### src/rtl/filter_voice_sequencer.sv
// Shares one sequential multiplier across V one-pole filter voices.
// Each accepted sample strobe runs every voice once: y = f*(x_prev + y_prev) + x.
module filter_voice_sequencer #(
    parameter int n   = 12,
    parameter int V   = 4,
    parameter int TMO = 63
) (
    input  logic           Clk,
    input  logic           Rst_n,
    input  logic           sample_stb,
    input  logic [V*n-1:0] in_flat,
    input  logic [V*n-1:0] freq_flat,
    output logic [n-1:0]   mult_a,
    output logic [n-1:0]   mult_b,
    output logic           mult_start,
    input  logic           mult_done,
    input  logic [n-1:0]   mult_p,
    output logic [V*n-1:0] out_flat,
    output logic           busy,
    output logic           frame_done,
    output logic           overrun,
    output logic           mult_err
);
    localparam int VW = (V > 1) ? $clog2(V) : 1;
    localparam int CW = $clog2(TMO + 1);
    localparam logic [VW-1:0] V_LAST = VW'(V - 1);
    localparam logic [VW-1:0] V_ONE  = VW'(1);
    localparam logic [CW-1:0] C_LAST = CW'(TMO - 1);
    localparam logic [CW-1:0] C_ONE  = CW'(1);

    typedef enum logic [1:0] {IDLE, REQ, WAIT, DONE} state_t;

    state_t        state_r, state_s;
    logic [VW-1:0] v_r;
    logic [VW-1:0] v_next_s;
    logic [CW-1:0] cnt_r;
    logic [n-1:0]  x_prev_r [V];
    logic [n-1:0]  y_prev_r [V];
    logic [n-1:0]  x_cur_r  [V];
    logic [n-1:0]  f_r      [V];
    logic [n-1:0]  out_r    [V];
    logic [n-1:0]  mult_a_r, mult_b_r;
    logic          mult_start_r, busy_r, frame_done_r, overrun_r, mult_err_r;
    logic          accept_s, capture_s, timeout_s, drop_s, last_s;

    assign v_next_s = v_r + V_ONE;
    assign last_s   = (v_r == V_LAST);

    // State register.
    always_ff @(posedge Clk or negedge Rst_n) begin
        if (!Rst_n) begin
            state_r <= IDLE;
        end else begin
            state_r <= state_s;
        end
    end

    // Next-state decode and one-cycle event strobes.
    always_comb begin
        state_s   = state_r;
        accept_s  = 1'b0;
        capture_s = 1'b0;
        timeout_s = 1'b0;
        drop_s    = sample_stb && (state_r != IDLE);
        case (state_r)
            IDLE: begin
                if (sample_stb) begin
                    accept_s = 1'b1;
                    state_s  = REQ;
                end else begin
                    state_s  = IDLE;
                end
            end
            REQ: state_s = WAIT;
            WAIT: begin
                if (mult_done) begin
                    capture_s = 1'b1;
                    state_s   = last_s ? DONE : REQ;
                end else if (cnt_r == C_LAST) begin
                    timeout_s = 1'b1;
                    state_s   = IDLE;
                end else begin
                    state_s   = WAIT;
                end
            end
            DONE:    state_s = IDLE;
            default: state_s = IDLE;
        endcase
    end

    // Datapath: voice state, operand registers, counters and status flags.
    always_ff @(posedge Clk or negedge Rst_n) begin
        if (!Rst_n) begin
            v_r          <= '0;
            cnt_r        <= '0;
            mult_a_r     <= '0;
            mult_b_r     <= '0;
            mult_start_r <= 1'b0;
            busy_r       <= 1'b0;
            frame_done_r <= 1'b0;
            overrun_r    <= 1'b0;
            mult_err_r   <= 1'b0;
            for (int i = 0; i < V; i++) begin
                x_prev_r[i] <= '0;
                y_prev_r[i] <= '0;
                x_cur_r[i]  <= '0;
                f_r[i]      <= '0;
                out_r[i]    <= '0;
            end
        end else begin
            mult_start_r <= (state_s == REQ);
            busy_r       <= (state_s != IDLE);
            frame_done_r <= (state_s == DONE);
            overrun_r    <= overrun_r | drop_s;
            mult_err_r   <= mult_err_r | timeout_s;

            if (state_r == REQ) begin
                cnt_r <= '0;
            end else if ((state_r == WAIT) && !mult_done) begin
                cnt_r <= cnt_r + C_ONE;
            end else begin
                cnt_r <= cnt_r;
            end

            // Operands for the next REQ are formed on the edge that enters it.
            if (accept_s) begin
                v_r      <= '0;
                mult_a_r <= x_prev_r[0] + y_prev_r[0];
                mult_b_r <= freq_flat[0 +: n];
                for (int i = 0; i < V; i++) begin
                    x_cur_r[i] <= in_flat[i*n +: n];
                    f_r[i]     <= freq_flat[i*n +: n];
                end
            end else if (capture_s) begin
                out_r[v_r]    <= mult_p + x_cur_r[v_r];
                y_prev_r[v_r] <= mult_p + x_cur_r[v_r];
                x_prev_r[v_r] <= x_cur_r[v_r];
                if (!last_s) begin
                    v_r      <= v_next_s;
                    mult_a_r <= x_prev_r[v_next_s] + y_prev_r[v_next_s];
                    mult_b_r <= f_r[v_next_s];
                end else begin
                    v_r <= v_r;
                end
            end else begin
                v_r <= v_r;
            end
        end
    end

    for (genvar g = 0; g < V; g++) begin : g_out
        assign out_flat[g*n +: n] = out_r[g];
    end

    assign mult_a     = mult_a_r;
    assign mult_b     = mult_b_r;
    assign mult_start = mult_start_r;
    assign busy       = busy_r;
    assign frame_done = frame_done_r;
    assign overrun    = overrun_r;
    assign mult_err   = mult_err_r;
endmodule

### config.mk
export PLATFORM = ihp-sg13g2
export DESIGN_NAME = filter_voice_sequencer
export DESIGN_NICKNAME = d
export VERILOG_FILES = /design/src/rtl/filter_voice_sequencer.sv
export SDC_FILE = /design/constraint.sdc
export NUM_CORES = 1
export LEC_CHECK = 0
export BUFFER_PORTS_ARGS = -buffer_cell sg13g2_buf_4
export CAP_MARGIN = 10
export CORE_MARGIN = 25
export CORE_UTILIZATION = 40
export CTS_BUF_LIST = sg13g2_buf_2
export DETAILED_ROUTE_END_ITERATION = 12
export GPL_TIMING_DRIVEN = 0
export PLACE_DENSITY = 0.66
export SETUP_SLACK_MARGIN = 0.05
export SLEW_MARGIN = 20
export SYNTH_ARGS = -nofsm -noshare
export SYNTH_HDL_FRONTEND = slang
export SYNTH_SLANG_ARGS = --single-unit
### constraint.sdc
create_clock -name Clk -period 1.8 [get_ports Clk]
set_input_delay 0.36 -clock Clk [delete_from_list [all_inputs] [get_ports Clk]]
set_output_delay 0.36 -clock Clk [all_outputs]
set_load 0.01 [all_outputs]
==> impl_metrics.csv, run 1 <==
group,metric,value,unit
worst_hold_path,worstHoldStart,"freq_flat[6]",
run_status,status,"complete, but fails checks",
synth,synth.distinct_cells,35,
drt,wl,56.0,mm
drt,avgViaCountPerCell,6.31,
critical_path,critPathMaxFanout,6,
floorplan,coreArea,0.0503,mm^2
timing,setup_ws,-0.395,ns
floorplan,ioPinCount,189,
global_routing,antenna_found_initial,1,
timing,clock.fmax,0.456,GHz
power_and_ir_drop,p_per_area,862,mW/mm^2
layout,fin_util,54.8,%
timing,final-hold-violation-count,0,
power_and_ir_drop,p_leak,1660,nW
timing,tightest_slew,0.421,ns
drt,firstDrtPassIters,5,
layout,final_nets,1588,
critical_path,critPathCaptureType,"register",
synth,postSynthCellCount,1019,
synth,synthesis.area,0.0205,mm^2
floorplan,fp-row-count,59,
global_routing,grtUsagemetal2,22.8,%
timing,post-route-period-util,122,%
layout,syn_to_final_growth,34.6,%
global_routing,track_usage,9.35,%
critical_path,slowest_stage,"dfrbpq_2",
synth,yosysTopAreaCellShare,52.4,%
drt,drtIter0Drc,611,
synth,synth_seq_cells,219,
timing,maxSlewHeadroom,83.2,%
synth,synth_area_leaders,"dfrbpq_1 52%, mux2_1 12%, mux4_1 6.7%, o21ai_1 4.6%, nand2_1 4.2%",
global_routing,grt_overflow,0,
synth,yosysTopAreaCell,"dfrbpq_1",
synth,syn_nets,1131,
floorplan,dieHeight,276,um
cts,clockBufferDepth,3,
synth,syn_avg_cell_area,20.1,um^2
cts,clk_latency,0.46,ns
global_routing,grt_pass1_wl,79.6,mm
critical_path,crit_buf_inv,8,
floorplan,fp.dieArea,0.0763,mm^2
drt,vias,9507,
synth,seq_area_frac_synth,52.4,%
cts,cts_tree,"built",
cts,cts_buffers,63,
timing,final.min_clock_period,2.20,ns
critical_path,critPathKind,"register to register",
floorplan,die_w,276,um
critical_path,worst_ep_arrival_time,2.51,ns
global_routing,gr-usage-metal3,15.0,%
place,place_congestion,0.534,
global_routing,grt.busiest_layer,"Metal2",
timing,finalSetupTns,-14.53,ns
critical_path,rr_startpoint,"v_r[1]",
floorplan,start_util,40.7,%
global_routing,grt_pass1_vias,9619,
critical_path,cp_cell_sequence,"buf_8, buf_16, buf_16, mux4_1, buf_8, buf_16, o21ai_1, a21o_1, a21o_1, nor3_2, o21ai_1, buf_2, a21o_1, buf_8, buf_1, xnor2_1, o21ai_1",
global_routing,grt_max_degree,9,
critical_path,required,2.12,ns
synth,yosysWarnings,1,
timing,skew,0.0353,ns
cts,clock_sinks,219,
power_and_ir_drop,irDropWorstVdd,10.9,mV
run_status,violations,"negative setup slack",
critical_path,cpPeakStageDelay,0.21,ns
place,hpwl,42.8,mm
global_routing,grtUsagemetal4,0.454,%
cts,htree_levels,3,
cts,clkTransAtPathRegs,0.06,ns
timing,drv_fanout,0,
layout,design_area,0.0276,mm^2
drt,drc,0,
critical_path,start_kind,"register",
place,portBuffers,186,
worst_hold_path,min_path_type,"input port to register",
timing,maxSlewViolCount,0,
timing,setup_violations,77,
run,max_cap_viol_count,0,
layout,n_antenna_cell,0,
place,dpl-instance-area,0.0239,mm^2
drt,final_antenna_net_count,0,
layout,drive_gt1_share,29.0,%
critical_path,cp_top_family,"compound AO/OA/AOI/OAI gates",
timing,rsz0062_at_grt,"yes",
cts,clockRootBuffer,"buf_2",
floorplan,taps,0,
drt,wl_per_cell,37.2,um
layout,num-fill-cells,2640,
critical_path,critPathLaunch,"v_r[1]",
worst register-to-register path, delay by kind of cell (launching register included):
| kind | cells | stage delay (ns) |
|---|---|---|
| AND/OR/NAND/NOR | 1 | 0.06 |
| flip-flops | 1 | 0.21 |
| multiplexers | 1 | 0.19 |
| AO/OA/AOI/OAI | 6 | 0.70 |
| XOR/XNOR | 1 | 0.21 |
| buffers and inverters | 8 | 0.69 |
registers in the layout, indices dropped and copies added (netlist names):
| register | cells |
|---|---|
| f_r | 36 |
| mult_b | 12 |
| x_cur_r | 48 |
| overrun | 1 |
| busy | 1 |
| mult_a | 12 |
| mult_err | 1 |
| state_r | 2 |
| x_prev_r | 48 |
| frame_done | 1 |
| mult_start | 1 |
| cnt_r | 6 |
| y_prev_r | 48 |
| v_r | 2 |
timing repair:
item / CTS / global route
hold buffers: 0 / 1
endpoints found under the setup margin: 162 / 157
gates cloned: 0 / 0
hold endpoints to repair: 0 / 1
setup buffers: 97 / 49
gates resized for setup: 223 / 67
pin swaps: 48 / 44
cell type report:
type	count	area, um^2	share of cell area, %
timing repair buffer	396	5600	20.3
sequential	219	10700	38.9
buffer	82	1320	4.81
clock buffer	65	590	2.14
inverter	18	114	0.415
clock inverter	30	178	0.645
multi-input combinational	696	9020	32.7
placed cells by master, fill, tap and decap left out, types with 4 or more instances in the layout:
cell	Yosys	layout
inv_1	16	37
nand4_1	5	5
a21oi_2	1	10
a21oi_1	37	28
nand2_1	118	111
and2_1	19	17
o21ai_1	104	104
buf_4	7	197
buf_1	62	166
or4_1	4	4
nor2_1	57	39
nor2_2	0	18
buf_16	1	33
buf_2	11	104
nor3_1	17	15
or2_1	12	12
a221oi_1	12	12
xnor2_1	46	46
inv_2	1	8
mux4_1	36	36
dfrbpq_1	219	217
mux2_1	130	130
nand2_2	1	8
a21o_1	13	12
a22oi_1	20	20
nand3_1	22	22
xor2_1	22	22
buf_8	5	42
final timing paths:
check	cells after the start	slack, ns	endpoint
worst min register to register	2	0.29	overrun
worst max-delay path	17	-0.40	y_prev_r[44]
worst min-delay path	3	0.05	mult_b[6]
worst max register to register	17	-0.40	y_prev_r[44]
max in group asynchronous	6	0.37	y_prev_r[36]
min in group asynchronous	3	0.51	x_prev_r[7]
synthesized netlist by cell type:
cell / instances
a21o_1: 13
a21oi_1: 37
a21oi_2: 1
a221oi_1: 12
a22oi_1: 20
and2_1: 19
and4_1: 1
buf_1: 62
buf_16: 1
buf_2: 11
buf_4: 7
buf_8: 5
dfrbpq_1: 219
inv_1: 16
inv_2: 1
inv_4: 1
mux2_1: 130
mux4_1: 36
nand2_1: 118
nand2_2: 1
nand2b_1: 2
nand3_1: 22
nand3b_1: 3
nand4_1: 5
nor2_1: 57
nor2b_1: 4
nor3_1: 17
nor3_2: 1
nor4_1: 6
o21ai_1: 104
or2_1: 12
or3_1: 3
or4_1: 4
xnor2_1: 46
xor2_1: 22
kinds of logic after synthesis:
| group | synth area share (%) |
|---|---|
| simple gates | 11.0 |
| mux | 18.2 |
| flops | 52.4 |
| compound gates | 9.04 |
| xor+xnor | 4.82 |
| buf+inv | 4.49 |
metrics by stage:
| step | setup slack (ns) | hold WS, ns | instances | total power [W] |
|---|---|---|---|---|
| after detailed placement | -2.34 | 0.277 | 1299 | 0.0194 |
| final | -0.395 | 0.0541 | 1506 | 0.0238 |
| after floorplan | -0.0195 | 0.262 | 1019 | 0.0162 |
| after global placement | -0.618 | 0.273 | 1205 | 0.0190 |
| after CTS | -0.364 | 0.0420 | 1482 | 0.0231 |
| after global routing | -0.549 | 0.00296 | 1506 | 0.0250 |
power breakdown:
part | internal, W | switching [W]
Sequential | 0.00954 | 0.000872
Combinational | 0.00609 | 0.00520
Clock | 0.000763 | 0.00129
routing by layer:
metal | wire length (um) | vias up
Metal1 | - | 4751
Metal2 | 28600 | 4477
Metal3 | 25000 | 277
Metal4 | 2470 | 2
Metal5 | 21 | -
No activity file was read; power rests on OpenSTA's default activity.
==> run 2, diff against run 1 <==
Settings changed: CORE_UTILIZATION 40 to 45, PLACE_DENSITY 0.66 to 0.73.
==> impl_metrics.csv, run 2 (synthesis gave the netlist of run 1 again) <==
group,metric,value,unit
place,dpl-instance-area,0.0238,mm^2
floorplan,ioPinCount,189,
layout,num-fill-cells,2182,
global_routing,antenna_found_initial,0,
floorplan,taps,0,
global_routing,grt_pass1_wl,79.2,mm
power_and_ir_drop,p_per_area,856,mW/mm^2
critical_path,crit_buf_inv,8,
drt,avgViaCountPerCell,6.45,
timing,rsz0062_at_grt,"yes",
layout,final_nets,1574,
cts,htree_levels,3,
place,place_congestion,0.543,
critical_path,critPathKind,"register to register",
place,dp.cells,1296,
timing,drv_fanout,0,
cts,clk_latency,0.45,ns
floorplan,die_w,263,um
global_routing,grt_pass1_vias,9800,
worst_hold_path,min_path_type,"input port to register",
timing,tightest_slew,0.428,ns
critical_path,slowest_stage,"mux4_1",
layout,design_area,0.0274,mm^2
critical_path,cp_common_cell,"buf_8",
run,max_cap_viol_count,0,
critical_path,critPathLaunch,"v_r[1]",
drt,wl_per_cell,36.8,um
critical_path,worst_ep_arrival_time,2.51,ns
layout,mostFrequentLayoutCells,"217 x dfrbpq_1, 198 x buf_4, 163 x buf_1, 130 x mux2_1, 114 x nand2_1",
drt,wl,55.1,mm
critical_path,critPathCaptureType,"register",
timing,setup_ws,-0.376,ns
cts,clock_sinks,219,
floorplan,fp.dieArea,0.0693,mm^2
layout,n_antenna_cell,0,
place,hpwl,41.7,mm
timing,maxSlewViolCount,0,
power_and_ir_drop,irDropWorstVdd,10.8,mV
timing,final.min_clock_period,2.18,ns
global_routing,track_usage,10.2,%
global_routing,grt_max_degree,9,
cts,cts_tree,"built",
cts,clockRootBuffer,"buf_2",
critical_path,start_kind,"register",
drt,final_antenna_net_count,0,
floorplan,start_util,45.5,%
critical_path,r2r_slack,-0.38,ns
cts,clockBufferDepth,3,
critical_path,required,2.13,ns
drt,vias,9651,
drt,drc,0,
timing,skew,0.0232,ns
floorplan,coreArea,0.0450,mm^2
place,post-place-ws,-2.24,ns
layout,top_regs,"x_cur_r x48, x_prev_r x48, y_prev_r x48",
power_and_ir_drop,p_leak,1340,nW
layout,final_common_cell,"dfrbpq_1",
drt,drtIter0Drc,604,
layout,drive_gt1_share,28.3,%
timing,post-route-period-util,121,%
critical_path,critPathMaxFanout,8,
layout,syn_to_final_growth,33.9,%
critical_path,r2r_cells,18,
power_and_ir_drop,totalPowerFinal,0.0235,W
cts,clkTransAtPathRegs,0.06,ns
run_status,status,"complete, but fails checks",
drt,firstDrtPassIters,5,
critical_path,rr_startpoint,"v_r[1]",
layout,layout.cells.non_filler,1496,
floorplan,dieHeight,263,um
timing,holdWs,0.0659,ns
critical_path,reg2reg_to,"y_prev_r[47]",
cts,cts_hold_buffers,0,
critical_path,crit_path_end,"y_prev_r[47]",
floorplan,fp-row-count,56,
timing,final-hold-violation-count,0,
timing,maxSlewHeadroom,82.9,%
critical_path,crit_cells,18,
timing,clock.fmax,0.460,GHz
cts,cts_buffers,63,
timing,setup_violations,60,
critical_path,cpPeakStageDelay,0.26,ns
place,portBuffers,186,
run_status,violations,"negative setup slack",
critical_path,cp_cell_sequence,"buf_8, buf_16, buf_16, mux4_1, buf_8, nand2_2, nand2_2, a221oi_1, buf_2, nor3_2, o21ai_1, a21o_1, buf_8, buf_1, a21oi_2, buf_8, or4_1, nand3_1",
critical_path,cp_top_family,"buffers and inverters",
global_routing,grt_overflow,0,
-- run 2: cell count changes in the layout (fill, tap and decap cells not counted), sizes merged --
cell / previous run / this run
buf: 542 / 529
dlygate4sd3: 1 / 0
inv: 48 / 52
-- run 2: how the worst min path moves through the flow --
stage / start / end / cells past startpoint
2_1_floorplan: x_prev_r[18] / x_prev_r[18] / 2
4_1_cts: freq_flat[0] / mult_b[0] / 3
3_5_place_dp: x_prev_r[18] / x_prev_r[18] / 2
3_3_place_gp: x_prev_r[18] / x_prev_r[18] / 2
5_1_grt: freq_flat[9] / mult_b[9] / 3
6_report: freq_flat[6] / mult_b[6] / 3
-- run 2: where the power goes --
part	switching [W]	internal, W	total [W]
Sequential	0.000878	0.00949	0.0104
Combinational	0.00512	0.00590	0.0110
Clock	0.00130	0.000775	0.00208
Total	0.00730	0.0162	0.0235
-- run 2: what timing repair did --
action,CTS,global route
pin swaps,40,46
endpoints found under the setup margin,162,158
setup buffers,78,40
resized for setup,198,76
-- run 2: area by class of cell --
class                      count  area (um^2)  area share (%)
sequential                   219        10700            39.1
clock inverter                34          207           0.754
inverter                      18          112           0.410
multi-input combinational    696         9000            32.8
timing repair buffer         379         5410            19.7
buffer                        85         1360            4.98
clock buffer                  65          590            2.15
-- run 2: through the flow --
step,setup TNS (ns),utilization [%]
after CTS,-9.69,59.1
after floorplan,-0.0903,-
after global placement,-80.77,51.5
after detailed placement,-224.47,52.9
final,-9.66,60.9
after global routing,-19.05,60.9
-- run 2: per-layer routing --
| metal | GRT usage [%] | part of all wire [%] | vias to the layer above | routed length (um) |
|---|---|---|---|---|
| Metal1 | - | - | 4720 | - |
| Metal2 | 25.1 | 52 | 4598 | 28500 |
| Metal3 | 16.5 | 44 | 323 | 24300 |
| Metal4 | 0.144 | 4.3 | 10 | 2340 |
| Metal5 | 0 | 0.058 | - | 32 |
-- run 2: worst reg2reg max path, stage delays in order, from the launching register on --
cell and delay, ns:
dfrbpq_2 0.21, buf_8 0.09, buf_16 0.07, buf_16 0.07, mux4_1 0.26, buf_8 0.10
nand2_2 0.05, nand2_2 0.05, a221oi_1 0.14, buf_2 0.13, nor3_2 0.04, o21ai_1 0.16
a21o_1 0.17, buf_8 0.08, buf_1 0.07, a21oi_2 0.04, buf_8 0.10, or4_1 0.20
nand3_1 0.05
==> run 3, diff against run 2 <==
Settings changed: ABC_AREA from default to 1.
==> impl_metrics.csv, run 3 <==
group,metric,value,unit
run_status,status,"complete, but fails checks",
run_status,violations,"negative setup slack",
floorplan,ioPinCount,189,
layout,mostFrequentLayoutCells,"223 x dfrbpq_1, 201 x buf_4, 150 x buf_1, 131 x nor2_1",
synth,yosysMostFrequentCell,"dfrbpq_1",
worst_hold_path,min_path_type,"input port to register",
timing,maxSlewViolCount,0,
global_routing,grt_overflow,0,
synth,synthFlopType,"dfrbpq_1",
cts,clock_sinks,225,
synth,synth_area_leaders,"dfrbpq_1 55%, mux2_1 8.0%, a21oi_1 5.7%, nor2_1 5.3%, nand2_1 4.9%",
synth,synth_seq_cells,225,
cts,cts_tree,"built",
critical_path,r2r_cells,24,
critical_path,cp_top_family,"buffers and inverters",
floorplan,die_w,260,um
cts,cts_buffers,62,
drt,drc,0,
drt,firstDrtPassIters,5,
timing,clock.fmax,0.420,GHz
place,hpwl,44.7,mm
synth,yosysTopAreaCell,"dfrbpq_1",
global_routing,track_usage,11.1,%
floorplan,coreArea,0.0435,mm^2
cts,clockBufferDepth,3,
power_and_ir_drop,p_int,0.0163,W
critical_path,crit_buf_inv,15,
critical_path,critPathCaptureType,"register",
timing,skew,0.0264,ns
power_and_ir_drop,p_per_area,907,mW/mm^2
timing,rsz0062_at_grt,"yes",
global_routing,antenna_found_initial,0,
layout,syn_to_final_growth,36.0,%
synth,seq_area_frac_synth,55.5,%
global_routing,grt_max_degree,9,
power_and_ir_drop,power_switching_share,33.4,%
power_and_ir_drop,switching_power,0.00819,W
critical_path,crit_path_end,"mult_a[3]",
critical_path,start_kind,"register",
floorplan,fp-row-count,55,
critical_path,crit_cells,24,
timing,drv_fanout,0,
layout,final_common_cell,"dfrbpq_1",
drt,avgViaCountPerCell,6.49,
synth,synthTopCellsByCount,"225 x dfrbpq_1, 146 x nor2_1, 135 x nand2_1, 124 x a21oi_1, 88 x mux2_1",
synth,syn_avg_cell_area,17.3,um^2
cts,htree_levels,3,
timing,finalSetupTns,-13.43,ns
synth,yosysTopAreaCellShare,55.5,%
drt,wl,59.8,mm
cts,clk_latency,0.47,ns
power_and_ir_drop,totalPowerFinal,0.0245,W
power_and_ir_drop,clkPwrFrac,8.5,%
critical_path,critPathLaunch,"v_r[1]",
synth,postSynthCellCount,1149,
floorplan,dieHeight,260,um
layout,fin_util,62.1,%
critical_path,rr_startpoint,"v_r[1]",
critical_path,cp_cell_sequence,"buf_16, buf_16, nor2_2, buf_8, buf_16, buf_8, nand2_2, nand2_2, nor2_2, nor2_2, a21oi_2, o21ai_1, buf_1, buf_1, buf_1, buf_1, buf_1, buf_1, buf_1, buf_1, buf_1, buf_1, xnor2_1, a221oi_1",
power_and_ir_drop,p_seq_share,44.9,%
timing,setup_ws,-0.582,ns
drt,drtIter0Drc,887,
cts,clockRootBuffer,"buf_2",
timing,holdWs,0.0578,ns
power_and_ir_drop,p_leak,1270,nW
drt,wl_per_cell,36.6,um
layout,final_nets,1712,
global_routing,grt_pass1_vias,10363,
critical_path,cpPeakStageDelay,0.22,ns
synth,syn_nets,1261,
timing,tightest_slew,0.346,ns
timing,post-route-period-util,132,%
layout,n_antenna_cell,0,
synth,yosysWarnings,1,
timing,maxSlewHeadroom,86.2,%
global_routing,grt_pass1_wl,84.0,mm
drt,vias,10611,
place,portBuffers,188,
critical_path,slowest_stage,"o21ai_1",
power_and_ir_drop,combPwrFrac,46.6,%
place,dpl-instance-area,0.0233,mm^2
critical_path,critPathMaxFanout,7,
critical_path,cp_common_cell,"buf_1",
critical_path,required,2.12,ns
floorplan,fp.dieArea,0.0677,mm^2
floorplan,taps,0,
layout,design_area,0.0270,mm^2
timing,setup_violations,48,
critical_path,worst_ep_arrival_time,2.70,ns
drt,final_antenna_net_count,0,
synth,synth.distinct_cells,33,
floorplan,start_util,45.7,%
critical_path,r2r_slack,-0.58,ns
cts,clkTransAtPathRegs,0.06,ns
timing,final.min_clock_period,2.38,ns
run,max_cap_viol_count,0,
critical_path,reg2reg_to,"mult_a[3]",
layout,drive_gt1_share,28.7,%
place,place_congestion,0.552,
critical_path,critPathKind,"register to register",
layout,top_regs,"x_cur_r x48, x_prev_r x48, y_prev_r x48",
timing,final-hold-violation-count,0,
synth,synthesis.area,0.0199,mm^2
power_and_ir_drop,irDropWorstVdd,18.5,mV
[run 3: cell count changes after synthesis, moves of 9 or more]
cell / before / now
a21oi_1: 37 / 124
a22oi_1: 20 / 63
buf_1: 62 / 53
inv_1: 16 / 86
mux2_1: 130 / 88
mux4_1: 36 / 0
nand2_1: 118 / 135
nand2_2: 1 / 16
nand3_1: 22 / 44
nor2_1: 57 / 146
nor2b_1: 4 / 14
o21ai_1: 104 / 35
or2_1: 12 / 1
xnor2_1: 46 / 19
[run 3: how the worst min path moves through the flow]
stage	startpoint	to	slack, ns	depth (start not counted)
CTS	freq_flat[1]	mult_b[1]	0.06	3
global route	freq_flat[1]	mult_b[1]	0.01	3
floorplan	cnt_r[5]	cnt_r[5]	0.26	1
detailed placement	mult_err	mult_err	0.28	2
global placement	cnt_r[4]	cnt_r[4]	0.27	2
finish	freq_flat[1]	mult_b[1]	0.06	3
[run 3: power by group through the flow]
stage          Clock [W]  Combinational [W]  Sequential (W)
6_report         0.00208             0.0114          0.0110
5_1_grt          0.00227             0.0122          0.0112
4_1_cts          0.00204             0.0104          0.0110
3_5_place_dp           0            0.00861          0.0111
3_3_place_gp           0            0.00822          0.0110
2_1_floorplan          0            0.00535          0.0108
[run 3: routing by layer]
metal   part of all wire (%)  GRT usage, %  routed length, um  vias to the layer above
Metal1                     -             -                  -                     4992
Metal2                    48          26.7              28800                     5089
Metal3                    45          18.2              26800                      515
Metal4                   6.9         0.587               4120                       15
Metal5                  0.12             0                 74                        -
[run 3: repair_timing]
item / in CTS / in global routing
hold buffers: 0 / 0
pin swaps: 33 / 55
setup buffers: 93 / 41
resized for setup: 228 / 72
endpoints found under the hold margin: 0 / 0
cloned: 0 / 0
setup endpoints to repair: 156 / 146
[run 3: tightest hold or removal path: stages]
cell and delay [ns]:
buf_4 0.06, nand2_1 0.04, a22oi_1 0.05
[run 3: kinds of logic (layout without fill, tap and decap cells)]
family	count (synthesis)	count (layout)	share of synthesized area, %
simple gates	399	399	16.0
compound gates	244	244	12.2
flops	225	225	55.5
buf+inv	158	645	5.70
mux	88	88	8.04
xor+xnor	35	35	2.56
[run 3: area by class of cell]
cell class                 count  area, um^2
inverter                      89         543
sequential                   225       11000
timing repair buffer         389        5530
clock inverter                35         200
clock buffer                  65         590
multi-input combinational    766        7990
fill                        2131       16500
buffer                        67        1140
[run 3: per-stage QoR]
step	cells	setup WS [ns]
global placement	1337	-0.573
global route	1636	-0.681
floorplan	1149	0.0479
detailed placement	1437	-2.02
CTS	1619	-0.422
finish	1636	-0.582
